<file path="src/rtl/moore_pkg.sv">
// Shared types and constants for the Moore-style word serializer.
package moore_pkg;

    typedef enum logic [1:0] {
        IDLE   = 2'b00,
        SHIFT  = 2'b01,
        PARITY = 2'b10
    } state_t;

    localparam int DEFAULT_WIDTH = 8;

    function automatic int cnt_width(input int w);
        return (w < 2) ? 1 : $clog2(w);
    endfunction

endpackage

</file>
<file path="src/rtl/moore_serializer.sv">
// Parallel-to-serial front end: valid/ready word in, MSB-first registered bit stream out.
// Define MOORE_SER_PARITY_EN to append an even-parity bit after each word.
module moore_serializer
    import moore_pkg::*;
#(
    parameter int WIDTH = DEFAULT_WIDTH
) (
    input  logic             clk,
    input  logic             reset,
    input  logic [WIDTH-1:0] load_data,
    input  logic             load_valid,
    output logic             load_ready,
    output logic             out_bit,
    output logic             out_valid,
    output logic             busy
);

    localparam int CW = cnt_width(WIDTH);

    state_t           state, state_n;
    logic [CW-1:0]    cnt, cnt_n;
    logic [WIDTH-1:0] sreg, sreg_n;
    logic             ob_n;
    logic             last_bit;
    logic             accept;
`ifdef MOORE_SER_PARITY_EN
    logic             par, par_n;
`endif

    always_comb begin
        state_n  = state;
        cnt_n    = cnt;
        sreg_n   = sreg;
`ifdef MOORE_SER_PARITY_EN
        par_n    = par;
`endif
        last_bit = (state == SHIFT) && (cnt == '0);
`ifdef MOORE_SER_PARITY_EN
        load_ready = (state == IDLE) || (state == PARITY);
`else
        load_ready = (state == IDLE) || last_bit;
`endif
        accept   = load_valid && load_ready;

        case (state)
            SHIFT: begin
                sreg_n = sreg << 1;
                if (!last_bit)
                    cnt_n = cnt - 1'b1;
                else
`ifdef MOORE_SER_PARITY_EN
                    state_n = PARITY;
`else
                    state_n = IDLE;
`endif
            end
`ifdef MOORE_SER_PARITY_EN
            PARITY:  state_n = IDLE;
`endif
            default: state_n = IDLE;
        endcase

        // An accept can only happen where load_ready allows it, so it overrides any state.
        if (accept) begin
            state_n = SHIFT;
            cnt_n   = CW'(WIDTH - 1);
            sreg_n  = load_data;
`ifdef MOORE_SER_PARITY_EN
            par_n   = ^load_data;
`endif
        end

        case (state_n)
            SHIFT:   ob_n = sreg_n[WIDTH-1];
`ifdef MOORE_SER_PARITY_EN
            PARITY:  ob_n = par_n;
`endif
            default: ob_n = 1'b0;
        endcase
    end

    // Outputs are flopped from next-state values so they line up with the state register.
    always_ff @(posedge clk or negedge reset) begin
        if (!reset) begin
            state     <= IDLE;
            cnt       <= '0;
            sreg      <= '0;
            out_bit   <= 1'b0;
            out_valid <= 1'b0;
            busy      <= 1'b0;
`ifdef MOORE_SER_PARITY_EN
            par       <= 1'b0;
`endif
        end else begin
            state     <= state_n;
            cnt       <= cnt_n;
            sreg      <= sreg_n;
            out_bit   <= ob_n;
            out_valid <= (state_n != IDLE);
            busy      <= (state_n != IDLE);
`ifdef MOORE_SER_PARITY_EN
            par       <= par_n;
`endif
        end
    end

endmodule
</file>
<file path="config.mk">
export PLATFORM = asap7
export DESIGN_NAME = moore_serializer
export DESIGN_NICKNAME = d
export VERILOG_FILES = /design/src/rtl/moore_pkg.sv /design/src/rtl/moore_serializer.sv
export SDC_FILE = /design/constraint.sdc
export NUM_CORES = 1
export LEC_CHECK = 0
export BUFFER_PORTS_ARGS = -buffer_cell BUFx2_ASAP7_75t_R
export CORE_MARGIN = 1
export CORE_UTILIZATION = 45
export CORNER = TC
export DETAILED_ROUTE_END_ITERATION = 10
export GPL_TIMING_DRIVEN = 0
export PLACE_DENSITY = 0.69
export SYNTH_ARGS = -nofsm -noshare
export SYNTH_HDL_FRONTEND = slang
export SYNTH_SLANG_ARGS = --single-unit
</file>
<file path="constraint.sdc">
# times in ps, capacitances in fF
create_clock -name clk -period 512 [get_ports clk]
set_input_delay 25.6 -clock clk [delete_from_list [all_inputs] [get_ports clk]]
set_output_delay 25.6 -clock clk [all_outputs]
set_load 0.5 [all_outputs]
</file>
# Word-level counts from Yosys, hierarchy flattened
# Index checks and enable logic that the tools add are counted.
dict set report op_classes {
  div 0
  n_mux 9
  order_cmp 0
  reduce_logical 8
  eq_ne 3
  addsub 1
  multipliers 0
  bitwise_logic 0
  shifts 0
}
# op n
set ops {}
lappend ops {{$mux W8} 2}
lappend ops {{$mux W3} 3}
lappend ops {{$mux W2} 3}
lappend ops {{$eq A2 B1 Y1 const B} 2}
lappend ops {{$reduce_bool A2 Y1} 2}
lappend ops {{$logic_not A3 Y1} 1}
lappend ops {{$sub A3 B1 Y3 const B} 1}
lappend ops {{$logic_and A1 B1 Y1} 2}
lappend ops {{$logic_not A2 Y1} 1}
lappend ops {{$ne A2 B1 Y1 const B} 1}
lappend ops {{$reduce_and A2 Y1} 1}
lappend ops {{$logic_or A1 B1 Y1} 1}
lappend ops {{$mux W1} 1}
dict set report word_totals {
  output_inout_bits 4
  ram_bits 0
  elab_cells 27
  romBits 0
  reg_bits 15
  latch_bits 0
  mem_count 0
}

# Longest topological paths before layout
# Gate-level depths: netlist of run 1.
dict set report depth {
  word_depth 7
  ltp_mapped 4
  mapped_depth_nobuf 3
}

# Worst setup path before layout of run 1
# Ideal clock, no wire load.
dict set report synth_timing {
  path_kind {reg-to-reg}
  startpoint {reg, netlist name busy}
  endpoint {reg cnt[1]}
  required_time_ps 493.2
  path_stages_with_launch 5
  path_slack_ps 324.4
  setup_ps 18.8
  t_arrival_ps 168.8
  path_cell_list {DFFASRHQNx1 > BUFx2 > NOR2x1 > OA22x2 > OA21x2}
}
# item line
set synth_lines {}
lappend synth_lines {{to (signal assigned)} moore_serializer.sv:96} ;# cnt <= cnt_n;
lappend synth_lines {{to (decl)} moore_serializer.sv:21} ;# logic [CW-1:0] cnt, cnt_n;

==> metrics, run 1 <==
final setup violating endpoints=0; MaxCap Viol Count=0; VDD IR max=3390 uV; FF-to-FF Start=busy$_DFF_PN0_; Cells after Synth=59; I/O Pins=15; f_max=between 4000 and 5000 MHz; CP arrival=about 210 ps; Synth Warn #=1; Clk Latency, worst-skew pair=41 ps; 1st-iter DRT viols=0; hold path startpoint=load_data[5]; Sum Neg Setup Slack=0 ps; DR WL/cell=1.28 um; largest net degree at the start of global routing=13; area growth from synthesis to layout=32.6%; post-synthesis compound-gate area fraction=28.0%; kind of end point of the critical path=primary output; hold slack final=2.67 ps; sequential cell area fraction in the yosys report=47.5%; Nets=104; Total Power=between 0.0001 and 0.00015 W; outcome=finished, final reports clean; post-synthesis adder-cell area fraction=0%; clock buffer depth=2; CTS Hold Bufs=2; Antenna Nets Post-Route=0; Cell Pwr Density=11,600 mW/mm^2; effective utilization at floorplan=48.9%; commonest cells in the netlist=12 x DFFASRHQNx1, 7 x AND2x2, 6 x AOI221x1; Post-DP HPWL=115 um; PostCTS Resize Cnt=0; post-synth top area cell=DFFASRHQNx1; Clock Tree Root=BUFx2; CTS tree=built; first-pass GRT wire length=273 um; First-pass DRT Iterations=1; Worst Hold Path EP=sreg[5]$_DFFE_PN0P_; Worst Clk Skew=2.31 ps; final wirelength=159 um; Post-Syn Area per Cell=0.162 sq um; Min-Delay Path Class=primary input to register; placer congestion estimate=0.508; crit share post-route=46.6%; Congestion Overflow GR=0; Post-synth top flop=DFFASRHQNx1; most frequent cell after synthesis=DFFASRHQNx1; Post-Synthesis Cell Area=~9.6 sq um; Final Hold Fails=0; vias per cell=about 5.3; die area=43.7 sq um; CTS sink cnt=12; PortBufs=14; RSZ-0062 raised after global routing=false; Rows=16; FF-to-FF End=sreg[2]$_DFFE_PN0P_; CP Class=register to primary output; Async SR Flop Fraction=100%; required time of the critical path=486 ps; main combinational cell family by area after synthesis=compound AO/OA/AOI/OAI gates; XOR/XNOR share of the synthesized area=0%; Post-CTS Setup Bufs=0; Worst R2R Setup Slack=309 ps; Min Clock Period, post-route=239 ps; Antenna Cells=0; routed vias=651; core area=19.6 sq um; peak fanout along the critical path=9; Total GRT Usage=approximately 5%; post-synth cell types=19; FF-to-FF path depth=4; CTS buffer count=3; flops & latches, synth=12; DRC Markers=0; Worst-Margin Slew=around 60 ps; Slew Limit Fails=0; simple-gate share of the synthesized area=16.1%; vias in the first global route=around 630; Die X=6.61 um; Slew Limit Headroom=between 80% and 90%; Worst Hold Depth=2; H-Tree Depth=1; Worst-path clk slew=23 ps; static leakage=between 8 and 9 nW; top-area cell type share of the netlist area=47.5%; share of layout cells above drive strength 1=a little under half; crit path launch type=register; ranking of synthesized cells by area=DFFASRHQNx1 47%, AOI221x1 13%, AND2x2 6.4%; Die H=6.61 um
## cell type report
type                    instances  area (sq um)
clock buffers                   4         0.394
plain buffers                   4         0.481
inverters                       6         0.277
well taps                      32         0.933
multi-input cells              36          4.23
fillers                       129          6.90
flip-flops and latches         12          4.55
repair buffers                 18          1.31
tie cells                      12         0.525
## routing by layer
layer	routed length (um)	GRT usage, %
M2	63	11.2
M3	70	8.98
M4	18	2.84
M5	7	2.61
M6	0	0
M7	0	0
## sequential cells by signal (all words and copies together), names as in the netlist
| register | flops |
|---|---|
| sreg | 7 |
| busy | 1 |
| cnt | 3 |
| out_bit | 1 |
## worst max path at each step
stage,from,endpoint,slack [ps],cells after the start
2_1_floorplan,busy$_DFF_PN0_,cnt[1]$_DFFE_PN0P_,324,4
3_3_place_gp,busy$_DFF_PN0_,sreg[1]$_DFFE_PN0P_,313,4
3_5_place_dp,busy$_DFF_PN0_,sreg[3]$_DFFE_PN0P_,314,4
4_1_cts,busy$_DFF_PN0_,load_ready,274,3
5_1_grt,busy$_DFF_PN0_,load_ready,265,3
6_report,busy$_DFF_PN0_,load_ready,273,3
## cells in the final DEF, fill, tap and decap left out, types with 2 or more instances in the layout
master / n
AND2x2: 7
AND3x1: 2
AO21x1: 4
AO21x2: 5
AOI221x1: 6
BUFx2: 24
DFFASRHQNx1: 12
INVx1: 5
NAND2x1: 2
NOR2x1: 3
OR3x1: 2
TIEHIx1: 12
## stage by stage
stage | utilization [%] | setup WS, ps | cell area, sq um | cells
4_1_cts | 64.1 | 274 | 12.6 | 122
5_1_grt | 64.8 | 265 | 12.7 | 124
2_1_floorplan | - | 324 | 10.1 | 70
6_report | 64.8 | 273 | 12.7 | 124
3_3_place_gp | 61.3 | 313 | 12.0 | 116
3_5_place_dp | 61.3 | 314 | 12.0 | 116
## power breakdown
| part | total, W | internal, W | switching, W |
|---|---|---|---|
| clock | 0.0000217 | 0.0000125 | 0.00000925 |
| sequential | 0.0000549 | 0.0000438 | 0.0000112 |
| combinational | 0.0000712 | 0.0000410 | 0.0000301 |
| total | 0.000148 | 0.0000973 | 0.0000505 |
## worst max-delay path, stage by stage (launching register included)
cell         delay, ps
DFFASRHQNx1         81
AO31x2              46
BUFx12f             23
BUFx2               19
## cell families (layout without fill, tap and decap cells)
group / Yosys count / after routing
other: 1 / 12
DFF: 12 / 12
buffers and inverters: 10 / 32
AOI/OAI and AO/OA: 19 / 19
and+or+nand+nor: 17 / 17
Note: power is estimated with default switching activity, not from simulation.
==> run 2, diff against run 1 <==
--- a/config.mk
+++ b/config.mk
@@ -11,7 +11,7 @@
 export CORNER = TC
 export DETAILED_ROUTE_END_ITERATION = 10
 export GPL_TIMING_DRIVEN = 0
-export PLACE_DENSITY = 0.69
+export PLACE_DENSITY = 0.71
 export SYNTH_ARGS = -nofsm -noshare
 export SYNTH_HDL_FRONTEND = slang
 export SYNTH_SLANG_ARGS = --single-unit
==> constraint.sdc (replaced) <==
# times in ps, capacitances in fF
create_clock -name clk -period 200 [get_ports clk]
set_input_delay 10 -clock clk [delete_from_list [all_inputs] [get_ports clk]]
set_output_delay 10 -clock clk [all_outputs]
set_load 0.5 [all_outputs]
==> run 2 against run 1 <==
Final area rose by 17%; utilization rose by 11 points; critical path type unchanged; first-iteration DRC count rose by 8; non-clock buffer count rose by 20; critical path depth did not move; sequential power rose by 150%; global-route usage rose by 0.85 points; flip-flop and latch count did not move; largest cell class unchanged; count of clock-buffer cells in the layout did not move; clock skew rose by 0.75 ps.
==> metrics, run 2 (synthesis results as in run 1) <==
outcome=finished, final reports clean; Worst-Margin Slew=~54 ps; FF-to-FF path depth=5; CTS sink cnt=12; Slew Limit Fails=0; 1st-iter DRT viols=8; Congestion Overflow GR=0; Worst Clk Skew=between 3 and 4 ps; H-Tree Depth=1; clock buffer depth=2; RSZ-0062 raised after global routing=true; Antenna Cells=0; MaxCap Viol Count=0; effective utilization at floorplan=~49%; Clock Tree Root=BUFx2; Rows=16; crit path launch type=register; cell chain of the critical path=AO31x2 -> BUFx12f -> BUFx6f; Slowest-stage cell, CP=DFFASRHQNx1; area growth from synthesis to layout=54.5%; worst setup path endpoint=load_ready; Sum Neg Setup Slack=0 ps; Antenna Nets Post-Route=0; CP arrival=188 ps; Min Clock Period, post-route=198 ps; Total GRT Usage=between 6 and 7%; crit share post-route=around 99%; f_max=slightly above 5000 MHz; I/O Pins=15; Min-Delay Path Class=primary input to register; kind of end point of the critical path=primary output; DRC Markers=0; first-pass GRT wire length=310 um; FF/Latch Area=roughly 4.5 sq um; register bank with the most flops=sreg; PortBufs=14; crit path launch=cnt[0]$_DFFE_PN0P_; DR WL/cell=approximately 1.3 um; required time of the critical path=roughly 190 ps; max FFs per register=7; Finished Cell Area=roughly 15 sq um; static leakage=11.8 nW; Final Hold Fails=0; vias in the first global route=756; CTS buffer count=3; top flop regs=sreg x7, cnt x3; Slew Limit Headroom=83.3%; final setup violating endpoints=0; Nets=125; die area=43.7 sq um; vias per cell=5.19; Multi-input gate area=4.37 sq um; Worst R2R Setup Slack=3 ps; most common cell after layout, fill and taps aside=BUFx2; Worst-path clk slew=approximately 24 ps; FF-to-FF End=sreg[6]$_DFFE_PN0P_; largest net degree at the start of global routing=13; FF-to-FF Start=cnt[0]$_DFFE_PN0P_; First-pass DRT Iterations=3; core area=19.6 sq um; routed vias=between 700 and 800; Die H=6.61 um; critical path's largest stage delay=74 ps; Post-DP Area=12.0 sq um; Cell Pwr Density=31,000 mW/mm^2; CTS tree=built; VDD IR max=9610 uV; peak fanout along the critical path=4; final wirelength=~190 um; Clk Latency, worst-skew pair=42 ps; commonest cells after routing, fill and taps aside=31 x BUFx2, 12 x DFFASRHQNx1, 12 x TIEHIx1, 8 x BUFx3, 7 x AND2x2; CP Class=register to primary output; placer congestion estimate=roughly 0.49; # fillers=91; share of layout cells above drive strength 1=56.6%; Post-DP HPWL=between 100 and 150 um; Die X=about 6.6 um
run 2: changes by cell type in the layout (fill, tap and decap cells not counted):
cell,previous run,this run
BUFx3,0,8
INVx3,0,1
AND2x4,1,2
INVx2,1,0
BUFx6f,0,5
BUFx2,24,31
run 2: what timing repair did:
action,in CTS,in global routing
hold endpoints to repair,21,0
cloned,1,0
pin swaps,0,1
endpoints found under the setup margin,8,7
setup buffers,7,5
gates resized for setup,2,5
hold buffers,12,0
run 2: per-stage QoR:
stage	util (%)	setup slack, ps	hold slack, ps	std cells	total power, W
2_1_floorplan	-	12.4	-11.2	70	0.000294
3_3_place_gp	61.3	1.63	15.7	116	0.000322
3_5_place_dp	61.3	1.57	16.1	116	0.000325
4_1_cts	72.3	-2.59	2.77	140	0.000426
5_1_grt	75.5	-1.91	1.52	145	0.000474
6_report	75.5	1.92	2.87	145	0.000459
run 2: report_power, final:
part	switching (W)	internal, W	leakage, nW	total (W)
Combinational	0.000102	0.000166	9.33	0.000268
Sequential	0.0000228	0.000112	2.05	0.000135
Clock	0.0000243	0.0000320	0.443	0.0000563
Total	0.000149	0.000310	11.8	0.000459
run 2: worst max-delay path: cells and delay by family (launching register included):
kind | cells | cell delay, ps
flops | 1 | 74
buf+inv | 2 | 36
compound gates | 1 | 36
run 2: worst min path at each step:
stage               cells after the start             endpoint  slack (ps)          from
floorplan                               0       busy$_DFF_PN0_         -11         reset
global placement                        1   cnt[0]$_DFFE_PN0P_          16         reset
detailed placement                      1   cnt[0]$_DFFE_PN0P_          16         reset
CTS                                     3  sreg[0]$_DFFE_PN0P_           3  load_data[0]
global route                            3  sreg[5]$_DFFE_PN0P_           2  load_data[5]
finish                                  3  sreg[5]$_DFFE_PN0P_           3  load_data[5]
run 2: metal layers:
| layer | wire [um] | GRT usage, % | up-vias |
|---|---|---|---|
| M4 | 20 | 2.45 | 12 |
| M1 | - | - | 299 |
| M7 | 0 | 0 | - |
| M5 | 8 | 3.21 | 0 |
| M6 | 0 | 0 | 0 |
| M2 | 64 | 11.2 | 399 |
| M3 | 94 | 12.5 | 43 |
run 2: cell type report:
class                           count  share of cell area (%)
Tie cell                           12                    3.55
Buffer                              4                    3.25
Timing Repair Buffer               38                    22.0
Inverter                            6                    1.97
Sequential cell                    12                    30.7
Clock buffer                        4                    2.66
Multi-Input combinational cell     37                    29.6
Tap cell                           32                    6.31
==> run 3, diff against run 2 <==
--- a/config.mk
+++ b/config.mk
@@ -12,6 +12,7 @@
 export DETAILED_ROUTE_END_ITERATION = 10
 export GPL_TIMING_DRIVEN = 0
 export PLACE_DENSITY = 0.71
+export SETUP_SLACK_MARGIN = 10.0
 export SYNTH_ARGS = -nofsm -noshare
 export SYNTH_HDL_FRONTEND = slang
 export SYNTH_SLANG_ARGS = --single-unit
==> constraint.sdc (replaced) <==
# times in ps, capacitances in fF
create_clock -name clk -period 200 [get_ports clk]
set_input_delay 20 -clock clk [delete_from_list [all_inputs] [get_ports clk]]
set_output_delay 20 -clock clk [all_outputs]
set_load 0.5 [all_outputs]
==> run 3 against run 2 <==
The run now ends with setup timing unresolved; final area decreased by 1.8%; utilization decreased by 1.3 points; fmax decreased by 3.0%; wire length increased by 4.3%; count of clock-buffer cells in the layout unchanged; die area unchanged; first-iteration DRC count decreased by 100%; largest cell class unchanged; largest power group unchanged.
==> metrics, run 3 (synthesis results as in run 1) <==
CP Class=register to primary output; CTS sink cnt=12; placer congestion estimate=0.490; largest net degree at the start of global routing=13; routed vias=798; violated checks=setup timing; Min-Delay Path Class=primary input to asynchronous set/reset pin; max FFs per register=7; required time of the critical path=approximately 180 ps; peak fanout along the critical path=3; Rows=16; DR WL/cell=1.38 um; die area=~44 sq um; Antenna Nets Post-Route=0; Worst R2R Setup Slack=-3 ps; crit path launch type=register; Final Hold Fails=0; static leakage=11.6 nW; core area=19.6 sq um; Die H=6.61 um; final wirelength=196 um; Setup WS post-layout=-4.31 ps; Die X=6.61 um; WL M4=roughly 22 um; VDD IR max=10,800 uV; CTS buffer count=3; vias per cell=5.62; Congestion Overflow GR=0; final core occ=74.2%; CTS tree=built; M3 routed WL=slightly below 100 um; kind of end point of the critical path=primary output; outcome=finished with violations; First-pass DRT Iterations=1; register bank with the most flops=sreg; area growth from synthesis to layout=51.8%; Clk Latency, worst-skew pair=42 ps; CP arrival=between 150 and 200 ps; crit path launch=busy$_DFF_PN0_; Worst-Margin Slew=54.6 ps; first-pass GRT wire length=about 320 um; most common cell after layout, fill and taps aside=BUFx2; DRC Markers=0; M2 Wirelength=68 um; Post-DP Area=around 12 sq um; Total GRT Usage=6.14%; Antenna Cells=0; FF-to-FF Start=busy$_DFF_PN0_; crit share post-route=102%; effective utilization at floorplan=~49%; vias in the first global route=743; I/O Pins=15; Slew Limit Fails=0; Cell Pwr Density=30,600 mW/mm^2; Min Clock Period, post-route=204 ps; 1st-iter DRT viols=0; PortBufs=14; Nets=122; share of layout cells above drive strength 1=55.5%; Slew Limit Headroom=82.9%; Worst-path clk slew=24 ps; MaxCap Viol Count=0; Worst Clk Skew=3.27 ps; Sum Neg Setup Slack=-14.3 ps; clock buffer depth=2; commonest cells after routing, fill and taps aside=27 x BUFx2, 12 x DFFASRHQNx1, 12 x TIEHIx1, 10 x BUFx3, 7 x AND2x2; top flop regs=sreg x7, cnt x3; Post-DP HPWL=~120 um; H-Tree Depth=1; RSZ-0062 raised after global routing=true; Highest Signal Layer=M5; f_max=4890 MHz; Clock Tree Root=BUFx2; Finished Cell Area=14.5 sq um; final setup violating endpoints=6
[run 3: per-layer routing]
| metal | GRT usage (%) | up-vias |
|---|---|---|
| M4 | 2.45 | 14 |
| M3 | 12.5 | 53 |
| M5 | 3.21 | 0 |
| M2 | 11.9 | 438 |
| M7 | 0 | - |
| M6 | 0 | 0 |
| M1 | - | 293 |
[run 3: power breakdown]
group,switching (W),internal (W),leakage (nW),total [W]
Combinational,0.000102,0.000154,9.12,0.000256
Sequential,0.0000203,0.000112,2.05,0.000132
Clock,0.0000243,0.0000320,0.443,0.0000563
[run 3: worst paths after layout]
kind,end,depth (start not counted)
max,load_ready,3
min,cnt[0]$_DFFE_PN0P_,3
max reg2reg,sreg[4]$_DFFE_PN0P_,5
min reg2reg,out_bit$_DFF_PN0_,2
max in group asynchronous,sreg[6]$_DFFE_PN0P_,3
min in group clk,sreg[5]$_DFFE_PN0P_,3
[run 3: final cells by class]
type / count / area (sq um)
Buffer: 4 / 0.496
Sequential cell: 12 / 4.55
Tie cell: 12 / 0.525
Fill cell: 93 / 5.06
Inverter: 6 / 0.292
Tap cell: 32 / 0.933
Timing Repair Buffer: 35 / 2.97
Multi-Input combinational cell: 37 / 4.37
Clock buffer: 4 / 0.394
[run 3: metrics by stage]
stage / cells / setup WS [ps] / hold WS (ps) / total power [W]
after detailed placement: 116 / 1.57 / 26.1 / 0.000325
final: 142 / -4.31 / 6.25 / 0.000445
after floorplan: 70 / 12.4 / -1.16 / 0.000294
after CTS: 141 / -1.97 / 6.79 / 0.000436
after global routing: 142 / -9.32 / 6.42 / 0.000459
after global placement: 116 / 1.63 / 25.7 / 0.000322
[run 3: worst max-delay path, cell delays in order (launching register included)]
cell and delay [ps]:
DFFASRHQNx1 69, AO31x2 39, BUFx12f 20, BUFx6f 14
[run 3: what timing repair did]
action,4_1_cts,5_1_grt
setup buffers,9,1
hold endpoints to repair,21,0
gates cloned,1,0
endpoints found under the setup margin,14,12
hold buffers,11,0
resized for setup,6,3
